[src/rtl/neuron_mac_seq_pkg.sv]
// Shared constants and types for the neuron MAC datapath and its helper stages.
// Values are Q8.8 signed; the FSM type is shared so neighbouring stages can decode it.
package neuron_mac_seq_pkg;

   localparam int DATA_W   = 16;
   localparam int FRAC_W   = 8;
   localparam int N_INPUTS = 18;
   localparam int SEL_W    = 5;

   localparam logic [DATA_W-1:0] SAT_MAX = 16'h7FFF;
   localparam logic [DATA_W-1:0] SAT_MIN = 16'h8000;

   typedef enum logic [1:0] {
      ST_IDLE = 2'd0,
      ST_ACC  = 2'd1,
      ST_OUT  = 2'd2
   } state_t;

endpackage

[src/rtl/neuron_mac_seq_sat_trunc.sv]
// Arithmetic right shift by SHIFT (floor rounding) followed by saturation to a
// signed OUT_W-bit result. Purely combinational.
module sat_trunc
   import neuron_mac_seq_pkg::*;
#(
   parameter int IN_W  = 2*DATA_W + 8,
   parameter int OUT_W = DATA_W,
   parameter int SHIFT = FRAC_W
) (
   input  logic signed [IN_W-1:0]  din,
   output logic        [OUT_W-1:0] dout
);

   localparam logic signed [IN_W-1:0] MAX_V = {{(IN_W-OUT_W+1){1'b0}}, {(OUT_W-1){1'b1}}};
   localparam logic signed [IN_W-1:0] MIN_V = {{(IN_W-OUT_W+1){1'b1}}, {(OUT_W-1){1'b0}}};

   logic signed [IN_W-1:0] shifted;

   assign shifted = din >>> SHIFT;

   always_comb begin
      dout = shifted[OUT_W-1:0];
      if (shifted > MAX_V) begin
         dout = MAX_V[OUT_W-1:0];
      end else if (shifted < MIN_V) begin
         dout = MIN_V[OUT_W-1:0];
      end
   end

endmodule

[src/rtl/neuron_mac_seq.sv]
// Sequential neuron: walks an external operand mux through N_INPUTS entries, accumulates
// data*weight on top of the bias, then presents one saturated Q8.8 result with a handshake.
module neuron_mac_seq #(
   parameter int N_INPUTS = neuron_mac_seq_pkg::N_INPUTS,
   parameter int DATA_W   = neuron_mac_seq_pkg::DATA_W,
   parameter int FRAC_W   = neuron_mac_seq_pkg::FRAC_W,
   parameter int SEL_W    = neuron_mac_seq_pkg::SEL_W
) (
   input  logic              clk,
   input  logic              rst,
   input  logic              start,
   input  logic [DATA_W-1:0] bias,
   output logic [SEL_W-1:0]  sel,
   input  logic [DATA_W-1:0] data_in,
   input  logic [DATA_W-1:0] weight_in,
   output logic              busy,
   output logic              out_valid,
   input  logic              out_ready,
   output logic [DATA_W-1:0] result
);

   import neuron_mac_seq_pkg::*;

   // Eight guard bits cover far more than N_INPUTS full-scale products plus the bias.
   localparam int ACC_W = 2*DATA_W + 8;
   localparam logic [SEL_W-1:0] SEL_LAST = SEL_W'(N_INPUTS - 1);

   state_t                    state_q, state_d;
   logic [SEL_W-1:0]          sel_q, sel_d;
   logic signed [ACC_W-1:0]   acc_q, acc_d;
   logic [DATA_W-1:0]         result_q, result_d;

   logic signed [2*DATA_W-1:0] prod;
   logic signed [ACC_W-1:0]    acc_sum;
   logic signed [ACC_W-1:0]    bias_ext;
   logic [DATA_W-1:0]          sat_out;

   assign prod     = $signed(data_in) * $signed(weight_in);
   assign acc_sum  = acc_q + {{(ACC_W-2*DATA_W){prod[2*DATA_W-1]}}, prod};
   assign bias_ext = {{(ACC_W-DATA_W){bias[DATA_W-1]}}, bias} <<< FRAC_W;

   // Fed from the in-flight sum so the last product lands in the registered result.
   sat_trunc #(
      .IN_W  (ACC_W),
      .OUT_W (DATA_W),
      .SHIFT (FRAC_W)
   ) u_sat_trunc (
      .din  (acc_sum),
      .dout (sat_out)
   );

   always_ff @(posedge clk or posedge rst) begin
      if (rst) begin
         state_q  <= ST_IDLE;
         sel_q    <= '0;
         acc_q    <= '0;
         result_q <= '0;
      end else begin
         state_q  <= state_d;
         sel_q    <= sel_d;
         acc_q    <= acc_d;
         result_q <= result_d;
      end
   end

   always_comb begin
      state_d  = state_q;
      sel_d    = sel_q;
      acc_d    = acc_q;
      result_d = result_q;
      case (state_q)
         ST_IDLE: begin
            sel_d = '0;
            if (start) begin
               acc_d   = bias_ext;
               state_d = ST_ACC;
            end
         end
         ST_ACC: begin
            acc_d = acc_sum;
            if (sel_q == SEL_LAST) begin
               sel_d    = '0;
               result_d = sat_out;
               state_d  = ST_OUT;
            end else begin
               sel_d = sel_q + 1'b1;
            end
         end
         ST_OUT: begin
            if (out_ready) begin
               state_d = ST_IDLE;
            end
         end
         default: begin
            state_d = ST_IDLE;
            sel_d   = '0;
         end
      endcase
   end

   assign sel       = sel_q;
   assign busy      = (state_q == ST_ACC) || (state_q == ST_OUT);
   assign out_valid = (state_q == ST_OUT);
   assign result    = result_q;

endmodule

[config.mk]
export PLATFORM = asap7
export DESIGN_NAME = neuron_mac_seq
export DESIGN_NICKNAME = d
export VERILOG_FILES = /design/src/rtl/neuron_mac_seq_pkg.sv /design/src/rtl/neuron_mac_seq_sat_trunc.sv /design/src/rtl/neuron_mac_seq.sv
export SDC_FILE = /design/constraint.sdc
export NUM_CORES = 1
export LEC_CHECK = 0
export BUFFER_PORTS_ARGS = -buffer_cell BUFx2_ASAP7_75t_R
export CORE_MARGIN = 0.75
export CORE_UTILIZATION = 25
export CORNER = BC
export CTS_CLUSTER_SIZE = 25
export DETAILED_ROUTE_END_ITERATION = 8
export PLACE_DENSITY_LB_ADDON = 0.12
export SKIP_LAST_GASP = 1
export SLEW_MARGIN = 10
export SYNTH_ARGS = -nofsm -noshare
export SYNTH_HDL_FRONTEND = slang
export SYNTH_SLANG_ARGS = --single-unit
[constraint.sdc]
# times in ps, capacitances in fF
create_clock -name clk -period 1545 [get_ports clk]
set_input_delay 154.5 -clock clk [delete_from_list [all_inputs] [get_ports clk]]
set_output_delay 154.5 -clock clk [all_outputs]
set_load 5 [all_outputs]
**Yosys cells after proc, flatten, opt, wreduce, memory -nomap -nowiden**

Index checks and enable logic that the tools add are counted.

- Word-level logic and storage cells: 31
- Register bits after elaboration: 63
- Memories: 0
- Output and inout bits: 23
- Memory bits (writable): 0
- Memory bits (read-only): 0
- Input bits: 52
- Latch bits: 0

- $mul: 1
- Reduce and logical (&&, ||, !) cells: 6
- Shifts and indexed selects: 0
- Muxes and demuxes: 10
- Divide/modulo/power cells: 0
- $lt $le $gt $ge: 2
- Eq/ne operators: 6
- $add $sub $neg: 2
- Bitwise logic cells: 0

Operator list:

| cell | number |
|---|---|
| $pmux 40 s2 | 1 |
| $add 40x40->40 | 1 |
| $mux 40 | 1 |
| $gt 32x16->1 const B | 1 |
| $lt 32x16->1 const B | 1 |
| $mul 16x16->32 | 1 |
| $mux 16 | 2 |
| $pmux 5 s2 | 1 |
| $mux 2 | 3 |
| $pmux 2 s3 | 1 |
| $add 5x1->5 const B | 1 |
| $eq 5x5->1 const B | 1 |
| $mux 5 | 1 |
| $ne 2x2->1 const B | 2 |
| $reduce_and 2->1 | 2 |
| $reduce_and 3->1 | 1 |
| $eq 2x1->1 const B | 1 |
| $eq 2x2->1 const B | 1 |
| $logic_not 2->1 | 1 |
| $ne 2x1->1 const B | 1 |
| $reduce_bool 2->1 | 1 |
| $logic_or 1x1->1 | 1 |

**Depth between registers and ports, before layout**

Gate-level depths: netlist of run 1.

- Word-level depth: 5
- Mapped depth: 37

**Modules after synthesis**

From an unflattened synthesis of run 1, not the netlist that was laid out.

- Cell total of the unflattened synthesis: 2121
- Area total of the unflattened synthesis: 240.278 um^2

By module, submodules not included:

| module | instances | cells each | area an instance (um^2) |
|---|---|---|---|
| neuron_mac_seq | 1 | 2092 | 237.377 |
| sat_trunc | 1 | 29 | 2.901 |

**Worst setup path before layout of run 1**

OpenSTA, ideal clock, no wires.

- Kind: input-to-reg
- Start point: input data_in[15]
- End point: register result_q[10], in the netlist result[10]
- Stages: 28
- Arrival time: 978.3 ps
- Setup time: 14.6 ps
- Buffers on the path: 4
- Slack: 552.0 ps
- Cells stage by stage: BUFx2 -> BUFx2 -> BUFx2 -> NAND2x1 -> FAx1 -> FAx1 -> FAx1 -> FAx1 -> INVx1 -> FAx1 -> XOR2x2 -> AND2x2 -> AND3x1 -> INVx1 -> AO21x1 -> OA21x2 -> OA31x2 -> AO21x2 -> AND3x2 -> OR5x1 -> OR2x2 -> AO21x1 -> OA211x2 -> OR3x1 -> OR4x1 -> NAND2x2 -> BUFx6f -> AO21x2

- Word-level cells in the longest chain between the ends: 5

RTL lines:

| what | RTL line | RTL |
|---|---|---|
| from (decl) | neuron_mac_seq.sv:14 | `input logic [DATA_W-1:0] data_in,` |
| $mul 16x16->32 * | neuron_mac_seq.sv:38 | `assign prod = $signed(data_in) * $signed(weight_in);` |
| $add 40x40->40 * | neuron_mac_seq.sv:39 | `assign acc_sum = acc_q + {{(ACC_W-2*DATA_W){prod[2*DATA_W-1]}}, prod};` |
| $lt 32x16->1 | neuron_mac_seq_sat_trunc.sv:25 | `end else if (shifted < MIN_V) begin` |
| $mux 16 | neuron_mac_seq_sat_trunc.sv:25 |  |
| $mux 16 * | neuron_mac_seq_sat_trunc.sv:23 | `if (shifted > MAX_V) begin` |
| to (signal assigned) | neuron_mac_seq.sv:62 | `result_q <= result_d;` |
| to (decl) | neuron_mac_seq.sv:31 | `logic [DATA_W-1:0] result_q, result_d;` |

Every way passes the cells marked *; elsewhere a longest branch is shown, timed or not.
A chain may end at the register's enable or synchronous reset.

**Worst setup path after layout of run 1**

- Start point: input weight_in[7]
- End point: register result_q[3], in the netlist result[3]

- Word-level cells in the longest chain between the ends: 5

RTL lines:

| what | RTL line | RTL |
|---|---|---|
| from (decl) | neuron_mac_seq.sv:15 | `input logic [DATA_W-1:0] weight_in,` |
| $mul 16x16->32 * | neuron_mac_seq.sv:38 |  |
| $add 40x40->40 * | neuron_mac_seq.sv:39 |  |
| $lt 32x16->1 | neuron_mac_seq_sat_trunc.sv:25 |  |
| $mux 16 | neuron_mac_seq_sat_trunc.sv:25 |  |
| $mux 16 * | neuron_mac_seq_sat_trunc.sv:23 |  |

Marks and branches as above.

==> impl_metrics.csv, run 1 <==
group,metric,value,unit
floorplan,initial_core_util,25.2,%
yosys,synth_area_leaders,"FAx1 20%, AND2x2 11%, DFFASRHQNx1 9.8%",
clocking,clkTransAtPathRegs,13,ps
sta,finClkSkew,3.24,ps
floorplan,boundary_pins,75,
sta,max_slew_margin,26.8,%
yosys,netlist.area_leader.share,19.5,%
cells_and_area,fin_nets,2494,
worst_setup_path,timing.critical_path.slowest_cell_delay,120,ps
detailed_routing,detail_route.drc_violations,0,
grt,overflow,0,
yosys,yosys_warnings,1,
sta,timing.final.crit_share,70.8,%
detailed_routing,avgRoutedWirePerCell,2.42,um
floorplan,die_area,1080,um^2
place,dpl.hpwl,4960,um
clocking,holdBufCountCts,0,
detailed_routing,vias_per_cell,6.89,
yosys,netlist-cell-type-count,47,
sta,report.final.setup_viol,0,
detailed_routing,detailroute.via_count,17200,
sta,finalHoldWorstSlack,43.6,ps
cells_and_area,num_antenna_cells,0,
yosys,register_bit_total_from_synthesis,63,
worst_setup_path,timing.critical_path.slowest_stage_cell,"FAx1",
worst_setup_path,critical_path.startpoint_type,"primary input",
yosys,synthesis.area_per_instance,0.113,um^2
yosys,synthArstFlopShare,100,%
floorplan,num_rows,115,
cells_and_area,synthToLayoutAreaGrowth,4.54,%
place,portBuffers,74,
floorplan,placeableCoreArea,971,um^2
clocking,clock_tree_from_tritoncts,"built",
sta,tightestPinTransition,234,ps
grt,vias_in_the_first_global_route,16300,
detailed_routing,drt-pass1-iter-count,4,
floorplan,floorplan.die.width,32.8,um
worst_setup_path,critical_path.most_common_cell,"FAx1",
clocking,clock-sinks,63,
clocking,worst_skew_pair.late_latency,43,ps
hold_path,min_path_type,"reg -> reg",
yosys,synthDominantAreaCellType,"FAx1",
worst_setup_path,critPathBufInv,3,
worst_setup_path,critical_path.top_delay_family,"adder cells",
clocking,postCtsResizedCells,0,
run,max-cap-violations,0,
sta,maxClockFrequency,914,MHz
clocking,cts_made_buffers,9,
clocking,ctsRootBufferMaster,"BUFx8",
detailed_routing,number_of_antenna_violating_nets_in_the_routed_design,0,
yosys,postSynthCellCount,2163,
worst_setup_path,cp_data_required_time,1573,ps
clocking,ctsLongestPathBuffers,2,
grt,grt_max_degree,64,
clocking,h_tree_lvls,3,
detailed_routing,routed_wirelength,6040,um
cells_and_area,layout-drive-gt1-share,37.1,%
sta,timing.setup.tns,0,ps
yosys,synth.yosys.seq_area_share,9.75,%
worst_setup_path,worstPathMaxFanout,19,
grt,wire_length_of_the_first_global_routing_pass,9340,um
sta,final-hold-violation-count,0,
floorplan,dieHeight,32.8,um
grt,grt_util_all_layers,6.86,%
yosys,synth_area,245,um^2
yosys,dominantRegCellSynth,"DFFASRHQNx1",
worst_setup_path,endpoint_kind,"flip-flop",
place,finalWeightedCongestion,0.556,
sta,finalWorstPathRequiredPeriod,1094,ps
detailed_routing,dr.first_iter.drc_count,471,
sta,grt_setup_unrepaired,"no",
sta,finalMaxSlewViolations,0,
cells_and_area,fill_cells,4687,
worst_setup_path,critical_path_arrival,1122,ps
clocking,cts_setup_buffers,0,
outcome,status,"finished clean",
worst_setup_path,timing_worst_setup_path_type,"in -> reg",
worst_setup_path,setup_slack_on_the_worst_flop_to_flop_path,956,ps
==> per-stage QoR <==
step                std cells  instance area [um^2]  utilization (%)  setup WS (ps)
CTS                      2501                   256             26.4            456
detailed placement       2485                   254             26.1            411
global placement         2485                   254             26.1            419
finish                   2501                   256             26.4            451
floorplan                2225                   248                -            552
global route             2501                   256             26.4            420
==> worst paths after layout <==
kind | endpoint | cells past startpoint | startpoint
min | acc_q[1]$_DFFE_PP0P_ | 1 | acc_q[1]$_DFFE_PP0P_
max in group asynchronous | acc_q[6]$_DFFE_PP0P_ | 2 | rst
min in group asynchronous | sel[4]$_DFFE_PP0N_ | 2 | rst
max | result[3]$_DFFE_PP0P_ | 27 | weight_in[7]
min reg2reg | acc_q[1]$_DFFE_PP0P_ | 1 | acc_q[1]$_DFFE_PP0P_
max reg2reg | result[3]$_DFFE_PP0P_ | 22 | acc_q[0]$_DFFE_PP0P_
==> Yosys cell counts, types with 51 or more instances <==
library cell  number
DFFASRHQNx1       63
OR2x2             57
AO21x1            75
OA21x2            56
NOR2x1            92
AND3x1            63
XNOR2x2          135
INVx1            465
OAI21x1           51
AND2x2           298
NAND2x1           57
BUFx2             95
FAx1             234
MAJx2             57
XOR2x2            61
==> final cells by class <==
| type | count | area [um^2] | share of cell area (%) |
|---|---|---|---|
| Tap cell | 288 | 8.40 | 3.28 |
| Clock buffer | 12 | 2.00 | 0.780 |
| Sequential cell | 63 | 23.9 | 9.33 |
| Multi-Input combinational cell | 1531 | 193 | 75.3 |
| Clock inverter | 4 | 0.335 | 0.131 |
| Timing Repair Buffer | 75 | 5.48 | 2.14 |
| Inverter | 465 | 20.4 | 7.95 |
| Tie cell | 63 | 2.76 | 1.08 |
==> layer usage <==
metal	wire length, um	vias up	global-route usage [%]	share of wire [%]
M1	-	6322	-	-
M2	2860	10300	18.3	47
M3	2890	543	13.5	48
M4	222	57	0.543	3.7
M5	71	0	0.916	1.2
M6	0	0	0	0
M7	0	-	0	0
==> flip-flops by register name, indices dropped and copies added, names as in the netlist <==
name / cells
acc_q: 40
result: 16
sel: 5
state_q: 2
==> layout by cell type (no fill, tap or decap), types with 20 or more instances in the layout <==
master,n
MAJx2,57
AND2x2,298
OR2x2,57
INVx1,464
AOI21x1,31
BUFx2,75
AND3x1,63
OR3x1,45
TIEHIx1,63
NAND2x1,57
XOR2x2,61
AND4x1,20
DFFASRHQNx1,63
AO21x1,75
OAI21x1,51
FAx1,234
OA21x2,56
NOR2x1,92
XNOR2x2,135
OA211x2,20
OR4x1,24
AO221x1,29
==> cell families (layout without fill, tap and decap cells) <==
| logic type | Yosys count | in the layout | share of synthesized area, % |
|---|---|---|---|
| AO/OA/AOI/OAI | 348 | 348 | 17.3 |
| flip-flops | 63 | 63 | 9.75 |
| adder cells (fa/ha/maj) | 291 | 291 | 22.6 |
| buffers and inverters | 568 | 556 | 11.5 |
| XOR/XNOR | 197 | 197 | 12.9 |
| AND/OR/NAND/NOR | 695 | 695 | 26.0 |
| other | 1 | 63 | 0.0179 |
Power of run 1 is not shown: default switching activity piles up to over one toggle a cycle in this logic, so the estimate is an artifact.
==> inputs of run 2 (changes only) <==
Clock period 1545 ps to 890 ps, I/O delays scaled along.
==> impl_metrics.csv, run 2 (same netlist as run 1, synthesis figures left out) <==
group,metric,value,unit
outcome,status,"finished clean",
detailed_routing,vias_per_cell,6.69,
clocking,ctsLongestPathBuffers,2,
sta,finClkSkew,3.08,ps
sta,max_slew_margin,25.3,%
detailed_routing,drt-pass1-iter-count,4,
detailed_routing,routed_wirelength,6260,um
cells_and_area,regMostFlops,"acc_q",
grt,vias_in_the_first_global_route,16800,
place,finalWeightedCongestion,0.562,
sta,maxClockFrequency,1160,MHz
clocking,cts_made_buffers,9,
clocking,postCtsResizedCells,0,
floorplan,die_area,1080,um^2
place,dpl.hpwl,5390,um
detailed_routing,number_of_antenna_violating_nets_in_the_routed_design,0,
run,max-cap-violations,0,
cells_and_area,layout.cells.most_common_list,"463 x INVx1, 297 x AND2x2, 234 x FAx1, 137 x BUFx3, 135 x XNOR2x2",
worst_setup_path,critical_path.startpoint_type,"primary input",
cells_and_area,number_of_flip_flops_under_the_largest_register_name,40,
cells_and_area,final_cell_area,271,um^2
cells_and_area,fin_nets,2649,
sta,timing.final.crit_share,96.6,%
sta,grt_setup_unrepaired,"no",
sta,final-hold-violation-count,0,
clocking,holdBufCountCts,0,
cells_and_area,fill_cells,4786,
detailed_routing,avgRoutedWirePerCell,2.36,um
detailed_routing,dr.first_iter.drc_count,422,
clocking,clkTransAtPathRegs,13,ps
place,placedInstanceArea,268,um^2
cells_and_area,layout-drive-gt1-share,41.3,%
grt,wire_length_of_the_first_global_routing_pass,9630,um
floorplan,initial_core_util,25.2,%
grt,grt_max_degree,64,
place,portBuffers,74,
worst_setup_path,crit_path_end,"result[5]$_DFFE_PP0P_",
worst_setup_path,end_of_the_worst_register_to_register_path,"result[5]$_DFFE_PP0P_",
floorplan,floorplan.die.width,32.8,um
clocking,worst_skew_pair.late_latency,43,ps
sta,finalHoldWorstSlack,41.4,ps
cells_and_area,num_antenna_cells,0,
worst_setup_path,cp_data_required_time,918,ps
floorplan,boundary_pins,75,
clocking,cts_setup_buffers,0,
worst_setup_path,regToRegStartpoint,"acc_q[0]$_DFFE_PP0P_",
sta,report.final.setup_viol,0,
clocking,h_tree_lvls,3,
worst_setup_path,worstPathMaxFanout,15,
grt,overflow,0,
floorplan,num_rows,115,
grt,grt_util_all_layers,7.07,%
detailed_routing,detailroute.via_count,17800,
worst_setup_path,timing_worst_setup_path_type,"in -> reg",
clocking,ctsRootBufferMaster,"BUFx8",
worst_setup_path,timing.critical_path.slowest_stage_cell,"FAx1",
hold_path,min_path_type,"reg -> reg",
clocking,clock-sinks,63,
worst_setup_path,timing.critical_path.slowest_cell_delay,62,ps
worst_setup_path,r2r.worst_path.cells,22,
cells_and_area,postLayoutCoreUtil,27.9,%
cells_and_area,synthToLayoutAreaGrowth,10.7,%
worst_setup_path,setup_slack_on_the_worst_flop_to_flop_path,310,ps
detailed_routing,detail_route.drc_violations,0,
cells_and_area,layout.cells.most_common,"INVx1",
worst_setup_path,critical_path_arrival,887,ps
sta,tightestPinTransition,239,ps
sta,finalWorstPathRequiredPeriod,860,ps
sta,finalMaxSlewViolations,0,
clocking,clock_tree_from_tritoncts,"built",
worst_setup_path,endpoint_kind,"flip-flop",
worst_setup_path,cp_launch_point,"weight_in[15]",
floorplan,placeableCoreArea,971,um^2
floorplan,dieHeight,32.8,um
-- run 2: changes by cell type in the layout (fill, tap and decap cells not counted), sizes merged --
cell  delta
BUF    +156
INV      -1
-- run 2: worst min-delay path by stage --
stage	to	cells past startpoint	start	slack, ps
floorplan	acc_q[1]$_DFFE_PP0P_	1	acc_q[1]$_DFFE_PP0P_	40
global placement	acc_q[1]$_DFFE_PP0P_	1	acc_q[1]$_DFFE_PP0P_	41
detailed placement	acc_q[1]$_DFFE_PP0P_	1	acc_q[1]$_DFFE_PP0P_	41
CTS	acc_q[1]$_DFFE_PP0P_	1	acc_q[1]$_DFFE_PP0P_	42
global route	acc_q[1]$_DFFE_PP0P_	1	acc_q[1]$_DFFE_PP0P_	43
finish	acc_q[1]$_DFFE_PP0P_	1	acc_q[1]$_DFFE_PP0P_	41
-- run 2: final cells by class --
cell class / instances / area, um^2 / area share (%)
clock inverters: 3 / 0.262 / 0.0968
tie cells: 63 / 2.76 / 1.02
repair buffers: 230 / 20.1 / 7.43
flip-flops and latches: 63 / 23.9 / 8.81
inverters: 465 / 20.4 / 7.51
clock buffers: 13 / 2.35 / 0.865
multi-input cells: 1531 / 193 / 71.2
well taps: 288 / 8.40 / 3.10
-- run 2: per-layer routing --
metal	wire length [um]	track usage [%]
M5	46	0.816
M4	250	0.653
M6	0	0
M2	2940	18.7
M7	0	0
M3	3030	14.0
-- run 2: worst max-delay path: cells and delay by family --
| family | cells | cell delay, ps |
|---|---|---|
| adder cells (fa/ha/maj) | 6 | 232 |
| AND/OR/NAND/NOR | 10 | 218 |
| XOR/XNOR | 4 | 125 |
| buffers and inverters | 7 | 116 |
| AO/OA/AOI/OAI | 4 | 95 |
-- run 2: stage by stage --
stage          setup TNS [ps]  worst slack (ps)  std cells
3_3_place_gp             -331             -23.5       2635
5_1_grt                     0             0.302       2656
2_1_floorplan            -167             -16.7       2225
3_5_place_dp             -310             -21.9       2635
4_1_cts                     0              23.0       2651
6_report                    0              30.4       2656
Power of run 2 is left out for the same reason.
==> inputs of run 3 (changes only) <==
Settings changed: CTS_BUF_LIST from default to BUFx8_ASAP7_75t_R.
==> impl_metrics.csv, run 3 (same netlist as run 1, synthesis figures left out) <==
group,metric,value,unit
outcome,status,"finished clean",
place,placedInstanceArea,268,um^2
detailed_routing,dr.first_iter.drc_count,438,
detailed_routing,detail_route.drc_violations,0,
worst_setup_path,critical_path_arrival,888,ps
sta,timing.final.crit_share,96.6,%
cells_and_area,layout.cells.most_common,"INVx1",
worst_setup_path,setup_slack_on_the_worst_flop_to_flop_path,309,ps
cells_and_area,synthToLayoutAreaGrowth,10.5,%
sta,report.final.setup_viol,0,
clocking,cts_made_buffers,9,
worst_setup_path,cp_launch_point,"weight_in[15]",
grt,gr-usage-m3,14.0,%
detailed_routing,vias_per_cell,6.69,
cells_and_area,postLayoutCoreUtil,27.9,%
cells_and_area,layout-drive-gt1-share,41.3,%
sta,finalMaxSlewViolations,0,
grt,grt_use_m2,18.7,%
place,dpl.hpwl,5390,um
detailed_routing,drt-pass1-iter-count,4,
detailed_routing,routed_wirelength,6260,um
cells_and_area,regMostFlops,"acc_q",
cells_and_area,fin_nets,2649,
place,finalWeightedCongestion,0.562,
run,max-cap-violations,0,
grt,gr-usage-m4,0.653,%
floorplan,floorplan.die.width,32.8,um
hold_path,hold_path.startpoint,"acc_q[1]$_DFFE_PP0P_",
grt,grt_max_degree,64,
floorplan,dieHeight,32.8,um
floorplan,num_rows,115,
sta,finClkSkew,3.21,ps
sta,maxClockFrequency,1160,MHz
clocking,clock-sinks,63,
cells_and_area,fill_cells,4787,
detailed_routing,route.m3.wl,3020,um
clocking,ctsLongestPathBuffers,2,
detailed_routing,dr_wl_m4,255,um
sta,final-hold-violation-count,0,
sta,grt_setup_unrepaired,"no",
grt,grt_util_all_layers,7.07,%
cells_and_area,number_of_flip_flops_under_the_largest_register_name,40,
sta,tightestPinTransition,238,ps
clocking,clkTransAtPathRegs,13,ps
worst_setup_path,timing.critical_path.slowest_cell_delay,62,ps
clocking,holdBufCountCts,0,
worst_setup_path,timing.critical_path.slowest_stage_cell,"FAx1",
cells_and_area,final_cell_area,271,um^2
grt,globalRoute.busiestLayer,"M2",
clocking,worst_skew_pair.late_latency,44,ps
worst_setup_path,cp_data_required_time,918,ps
sta,timing.setup.tns,0,ps
detailed_routing,routedLengthm2,2930,um
grt,wire_length_of_the_first_global_routing_pass,9630,um
grt,vias_in_the_first_global_route,16800,
worst_setup_path,critical_path.startpoint_type,"primary input",
clocking,h_tree_lvls,3,
worst_setup_path,r2r.worst_path.cells,22,
sta,finalWorstSetupSlack,29.9,ps
clocking,ctsRootBufferMaster,"BUFx8",
worst_setup_path,endpoint_kind,"flip-flop",
detailed_routing,avgRoutedWirePerCell,2.36,um
detailed_routing,number_of_antenna_violating_nets_in_the_routed_design,0,
floorplan,boundary_pins,75,
clocking,clock_tree_from_tritoncts,"built",
place,pre_cts_slack,-21.9,ps
cells_and_area,layout.cells.most_common_list,"464 x INVx1, 297 x AND2x2, 234 x FAx1, 137 x BUFx3, 135 x XNOR2x2",
worst_setup_path,timing_worst_setup_path_type,"in -> reg",
cells_and_area,num_antenna_cells,0,
hold_path,min_path_type,"reg -> reg",
sta,max_slew_margin,25.6,%
hold_path,worstHoldPathCells,1,
place,portBuffers,74,
floorplan,die_area,1080,um^2
grt,overflow,0,
worst_setup_path,worstPathMaxFanout,15,
floorplan,initial_core_util,25.2,%
sta,finalWorstPathRequiredPeriod,860,ps
worst_setup_path,regToRegStartpoint,"acc_q[0]$_DFFE_PP0P_",
detailed_routing,detailroute.via_count,17800,
floorplan,placeableCoreArea,971,um^2
run 3: changes by cell type in the layout (fill, tap and decap cells not counted), sizes merged:
cell	change
BUF	-4
INV	+4
run 3: worst max-delay path: cells and delay by family:
| family | cells | cell delay [ps] |
|---|---|---|
| buf+inv | 7 | 116 |
| compound gates | 4 | 95 |
| simple gates | 10 | 218 |
| fa+ha+maj | 6 | 232 |
| xor+xnor | 4 | 125 |
run 3: final cells by class:
cell class	count	area, um^2	share of cell area, %
Tie cell	63	2.76	1.02
Timing Repair Buffer	230	20.1	7.44
Sequential cell	63	23.9	8.82
Tap cell	288	8.40	3.10
Multi-Input combinational cell	1531	193	71.3
Clock inverter	7	0.481	0.178
Inverter	465	20.4	7.52
Clock buffer	9	1.57	0.582
run 3: stage by stage:
stage | hold WS (ps) | instances
after detailed placement | 41.2 | 2635
final | 41.4 | 2656
after global routing | 43.0 | 2656
after CTS | 41.5 | 2651
after global placement | 41.0 | 2635
after floorplan | 39.5 | 2225
run 3: what timing repair did:
item                                    in CTS  in global routing
setup buffers                                0                  5
resized for setup                            0                  0
endpoints found under the setup margin       0                 15
run 3: layer usage:
metal,vias to the layer above,share of wire (%)
M7,-,0
M6,0,0
M5,0,0.72
M4,32,4.1
M3,586,48
M2,10500,47
M1,6633,-
run 3: worst paths after layout:
| path | endpoint |
|---|---|
| max | result[5]$_DFFE_PP0P_ |
| min | acc_q[1]$_DFFE_PP0P_ |
| max reg2reg | result[5]$_DFFE_PP0P_ |
| min reg2reg | acc_q[1]$_DFFE_PP0P_ |
| max in group asynchronous | acc_q[1]$_DFFE_PP0P_ |
| min in group asynchronous | sel[4]$_DFFE_PP0N_ |
Power of run 3 is left out for the same reason.
